## config.mk

```make
export PLATFORM = asap7
export DESIGN_NAME = muldiv_unit
export DESIGN_NICKNAME = d
export VERILOG_FILES = /design/src/rtl/muldiv_unit.sv
export SDC_FILE = /design/constraint.sdc
export NUM_CORES = 1
export LEC_CHECK = 0
export ABC_CLOCK_PERIOD_IN_PS = 470
export BUFFER_PORTS_ARGS = -buffer_cell BUFx2_ASAP7_75t_R
export CELL_PAD_IN_SITES_DETAIL_PLACEMENT = 0
export CELL_PAD_IN_SITES_GLOBAL_PLACEMENT = 1
export CORE_MARGIN = 1
export CORE_UTILIZATION = 44
export CORNER = BC
export CTS_CLUSTER_DIAMETER = 8
export DETAILED_ROUTE_END_ITERATION = 10
export GPL_TIMING_DRIVEN = 0
export HOLD_SLACK_MARGIN = 8.0
export PLACE_DENSITY = 0.83
export SETUP_SLACK_MARGIN = 15.0
export SLEW_MARGIN = 15
export SYNTH_ARGS = -nofsm -noshare
export SYNTH_HDL_FRONTEND = slang
export SYNTH_SLANG_ARGS = --single-unit
```

## constraint.sdc

```tcl
# times in ps, capacitances in fF
create_clock -name clk -period 470 [get_ports clk]
set_input_delay 47 -clock clk [delete_from_list [all_inputs] [get_ports clk]]
set_output_delay 47 -clock clk [all_outputs]
set_load 2 [all_outputs]
```

## src/rtl/muldiv_unit.sv

```systemverilog
// Iterative signed/unsigned multiply/divide unit with HI/LO result registers.
// One bit per cycle; start/busy/done handshake and a divide-by-zero flag.
module muldiv_unit #(
  parameter int WIDTH = 32,
  parameter int CNT_W = $clog2(WIDTH + 1)
) (
  input  logic             clk,
  input  logic             rst,
  input  logic             start,
  input  logic [1:0]       op,
  input  logic [WIDTH-1:0] a,
  input  logic [WIDTH-1:0] b,
  input  logic             hi_we,
  input  logic             lo_we,
  input  logic [WIDTH-1:0] wdata,
  output logic             busy,
  output logic             done,
  output logic             div_by_zero,
  output logic [WIDTH-1:0] hi,
  output logic [WIDTH-1:0] lo
);

  typedef enum logic [1:0] {S_IDLE, S_RUN, S_FIX} state_t;

  state_t                 r_state, w_next_state;
  logic [CNT_W-1:0]       r_cnt;
  logic [2*WIDTH-1:0]     r_acc;
  logic [WIDTH-1:0]       r_opnd;
  logic                   r_is_div;
  logic                   r_neg_q;
  logic                   r_neg_r;
  logic                   r_done;
  logic                   r_dbz;
  logic [WIDTH-1:0]       r_hi;
  logic [WIDTH-1:0]       r_lo;

  logic                   w_signed;
  logic                   w_a_neg;
  logic                   w_b_neg;
  logic [WIDTH-1:0]       w_a_mag;
  logic [WIDTH-1:0]       w_b_mag;
  logic                   w_accept;
  logic                   w_dbz;
  logic [WIDTH:0]         w_mul_sum;
  logic [WIDTH:0]         w_div_diff;
  logic [2*WIDTH-1:0]     w_acc_next;
  logic [2*WIDTH-1:0]     w_prod;
  logic [WIDTH-1:0]       w_quo;
  logic [WIDTH-1:0]       w_rem;

  assign w_signed = ~op[0];
  assign w_a_neg  = w_signed & a[WIDTH-1];
  assign w_b_neg  = w_signed & b[WIDTH-1];
  assign w_a_mag  = w_a_neg ? -a : a;
  assign w_b_mag  = w_b_neg ? -b : b;
  assign w_accept = (r_state == S_IDLE) && start;
  assign w_dbz    = w_accept && op[1] && (b == '0);

  // Multiply: low half holds the unconsumed multiplier bits, high half the
  // running partial product; the carry drops into bit 2W-1 on the shift.
  assign w_mul_sum  = {1'b0, r_acc[2*WIDTH-1:WIDTH]} + (r_acc[0] ? {1'b0, r_opnd} : '0);
  // Divide: trial-subtract the divisor from the remainder shifted left by one.
  assign w_div_diff = r_acc[2*WIDTH-1:WIDTH-1] - {1'b0, r_opnd};

  always_comb begin
    w_acc_next = r_acc;
    if (r_is_div) begin
      if (!w_div_diff[WIDTH])
        w_acc_next = {w_div_diff[WIDTH-1:0], r_acc[WIDTH-2:0], 1'b1};
      else
        w_acc_next = {r_acc[2*WIDTH-2:0], 1'b0};
    end else begin
      w_acc_next = {w_mul_sum, r_acc[WIDTH-1:1]};
    end
  end

  assign w_prod = r_neg_q ? -r_acc : r_acc;
  assign w_quo  = r_neg_q ? -r_acc[WIDTH-1:0] : r_acc[WIDTH-1:0];
  assign w_rem  = r_neg_r ? -r_acc[2*WIDTH-1:WIDTH] : r_acc[2*WIDTH-1:WIDTH];

  always_ff @(posedge clk or negedge rst) begin
    if (!rst) r_state <= S_IDLE;
    else      r_state <= w_next_state;
  end

  always_comb begin
    w_next_state = r_state;
    case (r_state)
      S_IDLE: if (w_accept && !w_dbz) w_next_state = S_RUN;
      S_RUN:  if (r_cnt == CNT_W'(1)) w_next_state = S_FIX;
      S_FIX:  w_next_state = S_IDLE;
      default: w_next_state = S_IDLE;
    endcase
  end

  always_ff @(posedge clk or negedge rst) begin
    if (!rst) begin
      r_cnt    <= '0;
      r_acc    <= '0;
      r_opnd   <= '0;
      r_is_div <= 1'b0;
      r_neg_q  <= 1'b0;
      r_neg_r  <= 1'b0;
      r_done   <= 1'b0;
      r_dbz    <= 1'b0;
      r_hi     <= '0;
      r_lo     <= '0;
    end else begin
      r_done <= 1'b0;
      case (r_state)
        S_IDLE: begin
          if (w_accept) begin
            r_dbz <= w_dbz;
            if (w_dbz) begin
              r_done <= 1'b1;
            end else begin
              r_is_div <= op[1];
              r_cnt    <= CNT_W'(WIDTH);
              r_neg_q  <= w_a_neg ^ w_b_neg;
              r_neg_r  <= w_a_neg;
              r_acc    <= {{WIDTH{1'b0}}, (op[1] ? w_a_mag : w_b_mag)};
              r_opnd   <= op[1] ? w_b_mag : w_a_mag;
            end
          end else begin
            if (hi_we) r_hi <= wdata;
            if (lo_we) r_lo <= wdata;
          end
        end
        S_RUN: begin
          r_acc <= w_acc_next;
          r_cnt <= r_cnt - CNT_W'(1);
        end
        S_FIX: begin
          r_done <= 1'b1;
          if (r_is_div) begin
            r_hi <= w_rem;
            r_lo <= w_quo;
          end else begin
            r_hi <= w_prod[2*WIDTH-1:WIDTH];
            r_lo <= w_prod[WIDTH-1:0];
          end
        end
        default: ;
      endcase
    end
  end

  assign busy        = (r_state != S_IDLE);
  assign done        = r_done;
  assign div_by_zero = r_dbz;
  assign hi          = r_hi;
  assign lo          = r_lo;

endmodule

```

-- Word-level counts from Yosys, hierarchy flattened
Cells that the tools add are included.
- register bits after elaboration: 173
- add/subtract/negate cells: 8
- equal/unequal tests: 10
- multiplexer cells: 30
- bitwise operators: 5
- reduce and logical (&&, ||, !) cells: 16
- operators with widths (operator ; count):
    $mux W32 ; 13
    $mux W64 ; 5
    $neg A32 Y32 ; 4
    $pmux W32 S2 ; 2
    $pmux W64 S2 ; 1
    $neg A64 Y64 ; 1
    $add A32 B32 Y33 ; 1
    $sub A33 B32 Y33 ; 1
    $logic_not A32 Y1 ; 1
    $mux W6 ; 2
    $ne A2 B2 Y1 const B ; 6
    $pmux W6 S2 ; 1
    $reduce_and A3 Y1 ; 4
    $eq A6 B1 Y1 const B ; 1
    $reduce_bool A2 Y1 ; 3
    $sub A6 B1 Y6 const B ; 1
    $logic_and A1 B1 Y1 ; 4
    $mux W2 ; 2
    $pmux W2 S2 ; 1
    $reduce_and A2 Y1 ; 2
    $and A1 B1 Y1 ; 2
    $eq A2 B1 Y1 const B ; 1
    $eq A2 B2 Y1 const B ; 1
    $logic_not A2 Y1 ; 1
    other kinds (6) ; 8

-- Logic depth before layout (Yosys ltp)
Gate-level depths: netlist of run 1.
- depth in word-level cells: 8
- mapped depth: 17
- depth with buffers taken out: 12

-- Worst setup path after synthesis of run 1
No wires, ideal clock.
- kind: reg-to-reg
- from: register r_acc[0]
- to: register r_acc[59]
- setup time: 14.9 ps
- arrival: 439.2 ps
- data required time: 455.1 ps
- setup slack: 15.9 ps
- cell stages (with the launch flop): 18
- path buffers: 5
- clock period less this slack: 454.1 ps
- path through: DFFASRHQNx1 BUFx2 BUFx2 BUFx2 BUFx2 BUFx2 OR3x1 FAx1 INVx1 OA21x2 OR3x1 OA211x2 OA21x2 OR5x1 AO21x1 NAND3x1 AND3x1 AO221x1
- word-level cells in the longest chain between the ends: 4
- ends and longest elaborated chain (what ; line ; text):
    from (decl) ; 27 ; logic [2*WIDTH-1:0] r_acc;
    from (signal assigned) ; 121 ; r_acc <= {{WIDTH{1'b0}}, (op[1] ? w_a_mag : w_b_mag)};
    from (signal assigned) ; 130 ; r_acc <= w_acc_next;
    $mux W32 ; 61 ; assign w_mul_sum = {1'b0, r_acc[2*WIDTH-1:WIDTH]} + (r_acc[0] ? {1'b0, r_opnd} : '0);
    $add A32 B32 Y33 ; 61 ;
    $mux W64 ; 67 ; if (r_is_div) begin
    $pmux W64 S2 ; 110 ; case (r_state)
Every way passes these cells.
A chain may end at the register's enable or synchronous reset.

-- Worst setup path in the final report of run 1
- from: register r_acc[0]
- to: register r_acc[61]
Same word-level chain as after synthesis.

==> results.json, run 1 <==
{
  "r2r_start": "r_acc[0]$_DFFE_PN0P_",
  "hold_viol": 0,
  "seq_power_share": 0.330,
  "internal_power_uw": 849,
  "grt_pass1_wl_um": 13000,
  "slew_headroom": 0.541,
  "rows": 94,
  "htree_levels": 4,
  "netlist_top_cells_area": "DFFASRHQNx1, XNOR2x2, AO21x1",
  "drtAntennaViolNets": 0,
  "gp_congestion": 0.642,
  "worst-path-max-fanout": 10,
  "cp_top_family": "compound AO/OA/AOI/OAI gates",
  "drc_errors": 0,
  "fin_cells": 2950,
  "routed_via_density": 8.42,
  "worstRegToRegCells": 17,
  "tritoncts": "done",
  "leakagePower_uw": 0.246,
  "maxCapViolCount": 0,
  "pwr_density_cell_nw_per_um2": 3820,
  "clock-sinks": 173,
  "ys_warn_count": 1,
  "timing.fmax_mhz": 2200,
  "drive_gt1_frac": 0.466,
  "netlist_area_sq_um": 286,
  "diodes": 0,
  "hpwl_um": 7320,
  "path_cells": "BUFx6f, BUFx4f, BUFx12f, BUFx6f, BUFx12f, OR3x1, FAx1, INVx1, OA21x2, OR3x1, AOI21x1, OA21x2, AO211x2, AO221x2, AO221x1, XOR2x2, AO222x2",
  "fin_crit_ps": 454,
  "seq_area_frac_synth": 0.229,
  "critical_path_required_ps": 515,
  "p_sw_uw": 396,
  "arrival_ps": 499,
  "finalPower_uw": 1250,
  "dp_worst_setup_slack_ps": -64.5,
  "finalWorstSetupSlack_ps": 16.1,
  "synth_top_area_frac": 0.229,
  "die_height_um": 27.5,
  "final_common_cell": "BUFx2",
  "fin_crit_sh": 0.966,
  "worstReg2RegEnd": "r_acc[61]$_DFFE_PN0P_",
  "async_reset_ff_frac": 1.00,
  "maxSlewViolCount": 0,
  "area_growth_pct": 13.8,
  "yosysTopAreaCell": "DFFASRHQNx1",
  "cp_slowest_stage_delay_ps": 50,
  "worstSkewPairLatency_ps": 73,
  "critical_path_depth": 17,
  "synth_seq_cells": 173,
  "core_area_sq_um": 647,
  "worstSetupEndpointType": "flop",
  "track_usage": 0.140,
  "die_w_um": 27.5,
  "yosysUniqueCellTypes": 44,
  "critPathCapture": "r_acc[61]$_DFFE_PN0P_",
  "synth_ff_type": "DFFASRHQNx1",
  "clock_power_share": 0.541,
  "drt_iter0_markers": 674,
  "clkTransAtPathRegs_ps": 13,
  "dr.pass1.iters": 4,
  "io_buffers": 168,
  "grt_max_degree": 60,
  "syn_area_per_cell_sq_um": 0.124,
  "ir_drop_mv": 3.45,
  "slowest_stage": "DFFASRHQNx1",
  "critPathKind": "flop to flop",
  "tritoncts.num_buffers": 17,
  "worst_pin_slew_ps": 147,
  "min_path_type": "primary input to flop",
  "layout_common_cells": "BUFx2, XNOR2x2, AO21x1",
  "path_buf_inv": 6,
  "cts_root_buf": "BUFx8",
  "dieArea_sq_um": 757,
  "fin_worst_skew_ps": 15.9,
  "setup_viol": 0,
  "final_nets": 2806,
  "p_comb_frac": 0.129,
  "grt_pass1_vias": 21369,
  "startpoint": "r_acc[0]$_DFFE_PN0P_",
  "grt-ovfl-total": 0,
  "rsz0062_at_grt": "false",
  "dp.cells": 2890,
  "synth_cells": 2311,
  "status": "completed",
  "wl_per_cell_um": 3.08,
  "cts.path.max_buffers": 2,
  "ios": 170,
  "p_sw_frac": 0.318,
  "vias": 24843,
  "r2r_setup_slack_ps": 16,
  "startpoint_type": "flop",
  "initial_core_util": 0.443,
  "routed_wl_um": 9080
}
==> flip-flops by register name, indices dropped and copies added (netlist names) <==
| register | count |
|---|---|
| done | 1 |
| r_cnt | 6 |
| r_neg_r | 1 |
| r_state | 2 |
| lo | 32 |
| div_by_zero | 1 |
| hi | 32 |
| r_acc | 64 |
| r_neg_q | 1 |
| r_opnd | 32 |
| r_is_div | 1 |
==> power groups by stage <==
| stage | registers, uW | logic [uW] | clock network (uW) |
|---|---|---|---|
| 2_1_floorplan | 421 | 95.3 | 0 |
| 3_3_place_gp | 426 | 149 | 0 |
| 3_5_place_dp | 421 | 154 | 0 |
| 4_1_cts | 411 | 156 | 676 |
| 5_1_grt | 411 | 167 | 695 |
| 6_report | 411 | 161 | 674 |
==> cell usage after synthesis (all sizes together) (13+ instances only) <==
cell type / n
XNOR2: 220
AO21: 209
NAND2: 183
BUF: 180
DFFASRHQN: 173
AND2: 169
INV: 166
OA211: 147
OA21: 138
AOI21: 100
NOR2: 92
AND3: 73
OR3: 66
OR2: 56
XOR2: 52
OAI21: 36
AND4: 35
AO32: 30
MAJ: 28
AO221: 20
AO22: 18
AND5: 15
OR4: 15
AOI211: 14
OA31: 13
==> final cells by class <==
cell class | count | area, sq um
Buffer | 180 | 13.9
Clock buffer | 17 | 5.31
Clock inverter | 15 | 3.97
Fill cell | 3392 | 321
Inverter | 166 | 7.26
Multi-Input combinational cell | 1791 | 200
Sequential cell | 173 | 65.6
Tap cell | 236 | 6.88
Tie cell | 173 | 7.57
Timing Repair Buffer | 199 | 15.3
==> cells by family (layout without fill, tap and decap cells) <==
kind of cell	after synthesis	after routing	share of synthesized area
AND/OR/NAND/NOR	721	721	0.228
flip-flops	173	173	0.229
buffers and inverters	346	577	0.0718
adder cells (fa/ha/maj)	30	30	0.0143
AO/OA/AOI/OAI	768	768	0.305
other	1	173	0.000153
XOR/XNOR	272	272	0.152
==> routing by layer <==
metal	GRT usage	wire, um	up-vias
M1	-	-	8674
M2	0.332	3230	13713
M3	0.274	4300	2189
M4	0.0398	1210	239
M5	0.0353	293	15
M6	0.00220	17	13
M7	0.00308	27	-
==> how the worst min path moves through the flow <==
stage	from	endpoint	slack [ps]	depth (start not counted)
final	wdata[31]	lo[31]$_DFFE_PN0P_	9	4
after global routing	wdata[31]	lo[31]$_DFFE_PN0P_	8	4
after CTS	wdata[15]	lo[15]$_DFFE_PN0P_	8	4
after detailed placement	div_by_zero$_DFFE_PN0P_	div_by_zero$_DFFE_PN0P_	40	1
after global placement	div_by_zero$_DFFE_PN0P_	div_by_zero$_DFFE_PN0P_	40	1
after floorplan	rst	div_by_zero$_DFFE_PN0P_	30	0
==> worst min-delay path, cell delays in order <==
cell,delay (ps)
BUFx2,13
NAND2x1,8
OA211x2,18
AOI21x1,6
==> what timing repair did <==
action | in CTS | in global routing
gates resized for setup | 15 | 2
hold endpoints to repair | 46 | 18
hold buffers | 13 | 12
pin swaps | 2 | 2
endpoints found under the setup margin | 15 | 1
cloned | 0 | 0
setup buffers | 2 | 1
==> through the flow <==
stage	area [sq um]	hold WS [ps]	TNS [ps]	utilization
finish	326	9.35	0	0.504
global route	326	8.22	0	0.504
CTS	325	8.00	0	0.502
detailed placement	314	39.7	-492	0.486
global placement	313	39.8	-480	0.484
floorplan	294	30.1	0	-
(Power assumes the default switching activity.)
==> run 2: changes to the inputs <==
Settings changed: RECOVER_POWER set to 25.
==> run 2 against run 1 <==
Effect of this change:
- worst hold slack about the same
- core utilization decreased by 0.12 points
- clock-buffer cell count unchanged
- routed wire length unchanged
- total power decreased by 0.20%
- largest power group unchanged
==> results.json, run 2 (synthesis results as in run 1) <==
{
  "startpoint_type": "flop",
  "vias": 24842,
  "routed_wl_um": 9080,
  "clkTransAtPathRegs_ps": 13,
  "arrival_ps": 499,
  "dieArea_sq_um": 757,
  "critical_path_required_ps": 515,
  "worstSetupEndpointType": "flop",
  "path_buf_inv": 6,
  "cp_slowest_stage_delay_ps": 50,
  "slowest_stage": "DFFASRHQNx1",
  "tritoncts.num_buffers": 17,
  "fin_crit_sh": 0.966,
  "dp_worst_setup_slack_ps": -64.5,
  "grt_max_degree": 60,
  "wl_per_cell_um": 3.08,
  "routed_via_density": 8.42,
  "ios": 170,
  "m3WireLength_um": 4300,
  "die_height_um": 27.5,
  "maxSlewViolCount": 0,
  "fin_crit_ps": 454,
  "rsz0062_at_grt": "false",
  "core_area_sq_um": 647,
  "grt_pass1_wl_um": 13000,
  "leakagePower_uw": 0.245,
  "path_cells": "BUFx6f, BUFx4f, BUFx12f, BUFx6f, BUFx12f, OR3x1, FAx1, INVx1, OA21x2, OR3x1, AOI21x1, OA21x2, AO211x2, AO221x2, AO221x1, XOR2x2, AO222x2",
  "drt-m2-wl_um": 3230,
  "status": "completed",
  "grt_pass1_vias": 21369,
  "setup_viol": 0,
  "final_nets": 2806,
  "largest_register_ffs": 64,
  "clock-sinks": 173,
  "grt-ovfl-total": 0,
  "area_growth_pct": 13.5,
  "regMostFlops": "r_acc",
  "dr_wl_m4_um": 1210,
  "hold_viol": 0,
  "timing.fmax_mhz": 2200,
  "critPathKind": "flop to flop",
  "cts.path.max_buffers": 2,
  "dr.pass1.iters": 4,
  "io_buffers": 168,
  "die_w_um": 27.5,
  "pwr_density_cell_nw_per_um2": 3820,
  "tns_ps": 0,
  "rows": 94,
  "drc_errors": 0,
  "hpwl_um": 7320,
  "worst-path-max-fanout": 10,
  "min_path_type": "primary input to flop",
  "drive_gt1_frac": 0.466,
  "drt_iter0_markers": 674,
  "cts_root_buf": "BUFx8",
  "track_usage": 0.140,
  "worst_pin_slew_ps": 254,
  "initial_core_util": 0.443,
  "maxCapViolCount": 0,
  "finalWorstSetupSlack_ps": 16.2,
  "final_common_cell": "BUFx2",
  "gp_congestion": 0.642,
  "ir_drop_mv": 3.45,
  "worstSkewPairLatency_ps": 73,
  "diodes": 0,
  "slew_headroom": 0.207,
  "fin_worst_skew_ps": 15.9,
  "tritoncts": "done",
  "finalPower_uw": 1240,
  "layout_common_cells": "BUFx2, XNOR2x2, AO21x1",
  "cp_top_family": "compound AO/OA/AOI/OAI gates",
  "htree_levels": 4,
  "drtAntennaViolNets": 0
}
==> run 2: worst paths after layout <==
| path | slack [ps] | depth (start not counted) | endpoint | start |
|---|---|---|---|---|
| min | 9 | 4 | lo[31]$_DFFE_PN0P_ | wdata[31] |
| max | 16 | 17 | r_acc[61]$_DFFE_PN0P_ | r_acc[0]$_DFFE_PN0P_ |
| min in group asynchronous | 21 | 4 | hi[26]$_DFFE_PN0P_ | rst |
| max reg2reg | 16 | 17 | r_acc[61]$_DFFE_PN0P_ | r_acc[0]$_DFFE_PN0P_ |
| max in group asynchronous | 273 | 6 | r_acc[37]$_DFFE_PN0P_ | rst |
| min reg2reg | 39 | 1 | div_by_zero$_DFFE_PN0P_ | div_by_zero$_DFFE_PN0P_ |
==> run 2: cell type report <==
| cell class | count | area [sq um] |
|---|---|---|
| Multi-Input combinational cell | 1791 | 200 |
| Clock inverter | 15 | 3.97 |
| Fill cell | 3395 | 322 |
| Tap cell | 236 | 6.88 |
| Inverter | 166 | 7.26 |
| Buffer | 180 | 13.9 |
| Tie cell | 173 | 7.57 |
| Timing Repair Buffer | 199 | 14.6 |
| Sequential cell | 173 | 65.6 |
| Clock buffer | 17 | 5.31 |
==> run 2: metal layers <==
layer	part of all wire	up-vias	track usage
M1	-	8674	-
M6	0.0019	13	0.00220
M5	0.032	15	0.0353
M4	0.13	239	0.0398
M7	0.0030	-	0.00308
M3	0.47	2191	0.274
M2	0.36	13710	0.332
==> run 2: power breakdown <==
part           switching [uW]  internal [uW]
Clock                     307            366
Sequential                  0            412
Combinational            88.3           69.3
==> run 2: timing repair <==
action,in CTS,in global routing
pin swaps,2,2
hold buffers,13,12
hold endpoints to repair,46,18
resized for setup,15,2
setup endpoints to repair,15,1
setup buffers,2,1
==> run 2: through the flow <==
stage	utilization	cell area [sq um]	hold WS [ps]	cells
global route	0.503	325	8.22	2950
finish	0.503	325	9.35	2950
CTS	0.502	325	8.00	2937
global placement	0.484	313	39.8	2887
floorplan	-	294	30.1	2483
detailed placement	0.486	314	39.7	2890
==> run 2: tightest hold or removal path: stages <==
cell	delay, ps
BUFx2	13
NAND2x1	8
OA211x2	18
AOI21x1	6
==> run 3: changes to the inputs <==
==> constraint.sdc (replaced) <==
# times in ps, capacitances in fF
create_clock -name clk -period 470 [get_ports clk]
set_input_delay 94 -clock clk [delete_from_list [all_inputs] [get_ports clk]]
set_output_delay 94 -clock clk [all_outputs]
set_load 2 [all_outputs]
==> run 3 against run 2 <==
Effect of this change:
- worst hold slack gained 30 ps
- critical path depth is the same
- core utilization decreased by 0.28 points
- routed wire length is 0.72% lower
- fmax increased by 0.13%
- cell area fell by 0.56%
- combinational power down 3%
- register-to-register slack barely moved
==> results.json, run 3 (synthesis results as in run 1) <==
{
  "status": "completed",
  "pwr_density_cell_nw_per_um2": 3820,
  "grt-ovfl-total": 0,
  "finalWorstSetupSlack_ps": 16.8,
  "min_path_type": "flop to flop",
  "layout_common_cells": "BUFx2, XNOR2x2, AO21x1",
  "fin_worst_skew_ps": 14.4,
  "min_path_cells": 1,
  "grt_pass1_wl_um": 12900,
  "drt_iter0_markers": 635,
  "io_buffers": 168,
  "dr.pass1.iters": 4,
  "rsz0062_at_grt": "false",
  "die_w_um": 27.5,
  "slowest_stage": "DFFASRHQNx1",
  "routed_wl_um": 9010,
  "regMostFlops": "r_acc",
  "tritoncts.num_buffers": 17,
  "r2r_start": "r_acc[0]$_DFFE_PN0P_",
  "worst-path-max-fanout": 10,
  "maxCapViolCount": 0,
  "routed_via_density": 8.43,
  "ios": 170,
  "worstReg2RegEnd": "r_acc[61]$_DFFE_PN0P_",
  "path_cells": "BUFx6f, BUFx4f, BUFx12f, BUFx6f, BUFx12f, OR3x1, FAx1, INVx1, OA21x2, OR3x1, AOI21x1, OA21x2, AO211x2, AO221x2, AO221x1, XOR2x2, AO222x2",
  "startpoint_type": "flop",
  "ir_drop_mv": 3.42,
  "setup_viol": 0,
  "tritoncts": "done",
  "clkTransAtPathRegs_ps": 12,
  "htree_levels": 4,
  "grt_pass1_vias": 21268,
  "r2r_setup_slack_ps": 17,
  "fin_cells": 2925,
  "track_usage": 0.139,
  "wl_per_cell_um": 3.08,
  "gp_congestion": 0.642,
  "worst_pin_slew_ps": 251,
  "slew_headroom": 0.216,
  "vias": 24671,
  "largest_register_ffs": 64,
  "hpwl_um": 7320,
  "dp_worst_setup_slack_ps": -64.5,
  "final_cell_area_sq_um": 323,
  "hold_viol": 0,
  "drc_errors": 0,
  "final_common_cell": "BUFx2",
  "startpoint": "r_acc[0]$_DFFE_PN0P_",
  "drive_gt1_frac": 0.461,
  "cts-hold-fix-buffers": 0,
  "dieArea_sq_um": 757,
  "dpl_cell_area_sq_um": 314,
  "diodes": 0,
  "leakagePower_uw": 0.244,
  "critPathKind": "flop to flop",
  "worstSetupEndpointType": "flop",
  "cp_slowest_stage_delay_ps": 49,
  "clock-sinks": 173,
  "worstRegToRegCells": 17,
  "core_area_sq_um": 647,
  "final_nets": 2781,
  "arrival_ps": 498,
  "cts.path.max_buffers": 2,
  "initial_core_util": 0.443,
  "maxSlewViolCount": 0,
  "worstSkewPairLatency_ps": 71,
  "fin_crit_ps": 453,
  "critical_path_required_ps": 515,
  "whs_endpoint": "div_by_zero$_DFFE_PN0P_",
  "rows": 94,
  "dp.cells": 2890,
  "fin_crit_sh": 0.964,
  "worstHoldStart": "div_by_zero$_DFFE_PN0P_",
  "grt_max_degree": 60,
  "die_height_um": 27.5,
  "timing.fmax_mhz": 2210,
  "area_growth_pct": 12.9,
  "nFillCells": 3401,
  "drtAntennaViolNets": 0,
  "cts_root_buf": "BUFx8"
}
[run 3: cell count changes in the layout (fill, tap and decap cells not counted)]
cell,delta
BUFx2,-25
[run 3: critical path: cells and delay by family (launching register included)]
family          cells  cell delay [ps]
compound gates      7              149
xor+xnor            1               27
fa+ha+maj           1               26
buf+inv             6              110
flops               1               49
simple gates        2               55
[run 3: worst max-delay path by stage]
stage	cells after the start	end	slack, ps
floorplan	17	r_acc[59]$_DFFE_PN0P_	16
global placement	17	r_acc[61]$_DFFE_PN0P_	-64
detailed placement	17	r_acc[61]$_DFFE_PN0P_	-64
CTS	17	r_acc[61]$_DFFE_PN0P_	17
global route	17	r_acc[61]$_DFFE_PN0P_	15
finish	17	r_acc[61]$_DFFE_PN0P_	17
[run 3: per-stage QoR]
step | setup TNS [ps] | power, uW | hold WS (ps) | utilization
finish | 0 | 1240 | 39.5 | 0.500
global placement | -480 | 575 | 39.8 | 0.484
floorplan | 0 | 516 | 36.9 | -
detailed placement | -492 | 574 | 39.7 | 0.486
global route | 0 | 1270 | 40.7 | 0.500
CTS | 0 | 1240 | 39.8 | 0.501
[run 3: final cells by class]
| type | count | area [sq um] | area share |
|---|---|---|---|
| Sequential cell | 173 | 65.6 | 0.203 |
| Timing Repair Buffer | 174 | 12.7 | 0.0393 |
| Tie cell | 173 | 7.57 | 0.0234 |
| Tap cell | 236 | 6.88 | 0.0213 |
| Multi-Input combinational cell | 1791 | 200 | 0.619 |
| Inverter | 166 | 7.26 | 0.0224 |
| Buffer | 180 | 13.9 | 0.0429 |
| Clock buffer | 17 | 5.31 | 0.0164 |
| Clock inverter | 15 | 3.97 | 0.0123 |
[run 3: timing repair]
item	in CTS	in global routing
setup buffers	2	1
endpoints found under the hold margin	0	0
pin swaps	2	2
resized for setup	15	2
endpoints found under the setup margin	15	1
gates cloned	0	0
[run 3: report_power, final]
group	leakage, uW	switching, uW	total (uW)	internal (uW)
logic	0.216	86.6	153	65.9
clock network	0.00716	308	673	365
registers	0.0207	0	412	412
total	0.244	394	1240	843
[run 3: routing by layer]
metal  routed length, um  track usage  share of wire  vias up
M1                     -            -              -     8624
M2                  3220        0.332           0.36    13597
M3                  4270        0.273           0.47     2175
M4                  1190       0.0389           0.13      259
M5                   297       0.0348          0.033        8
M6                    15      0.00220         0.0017        8
M7                    22      0.00308         0.0024        -
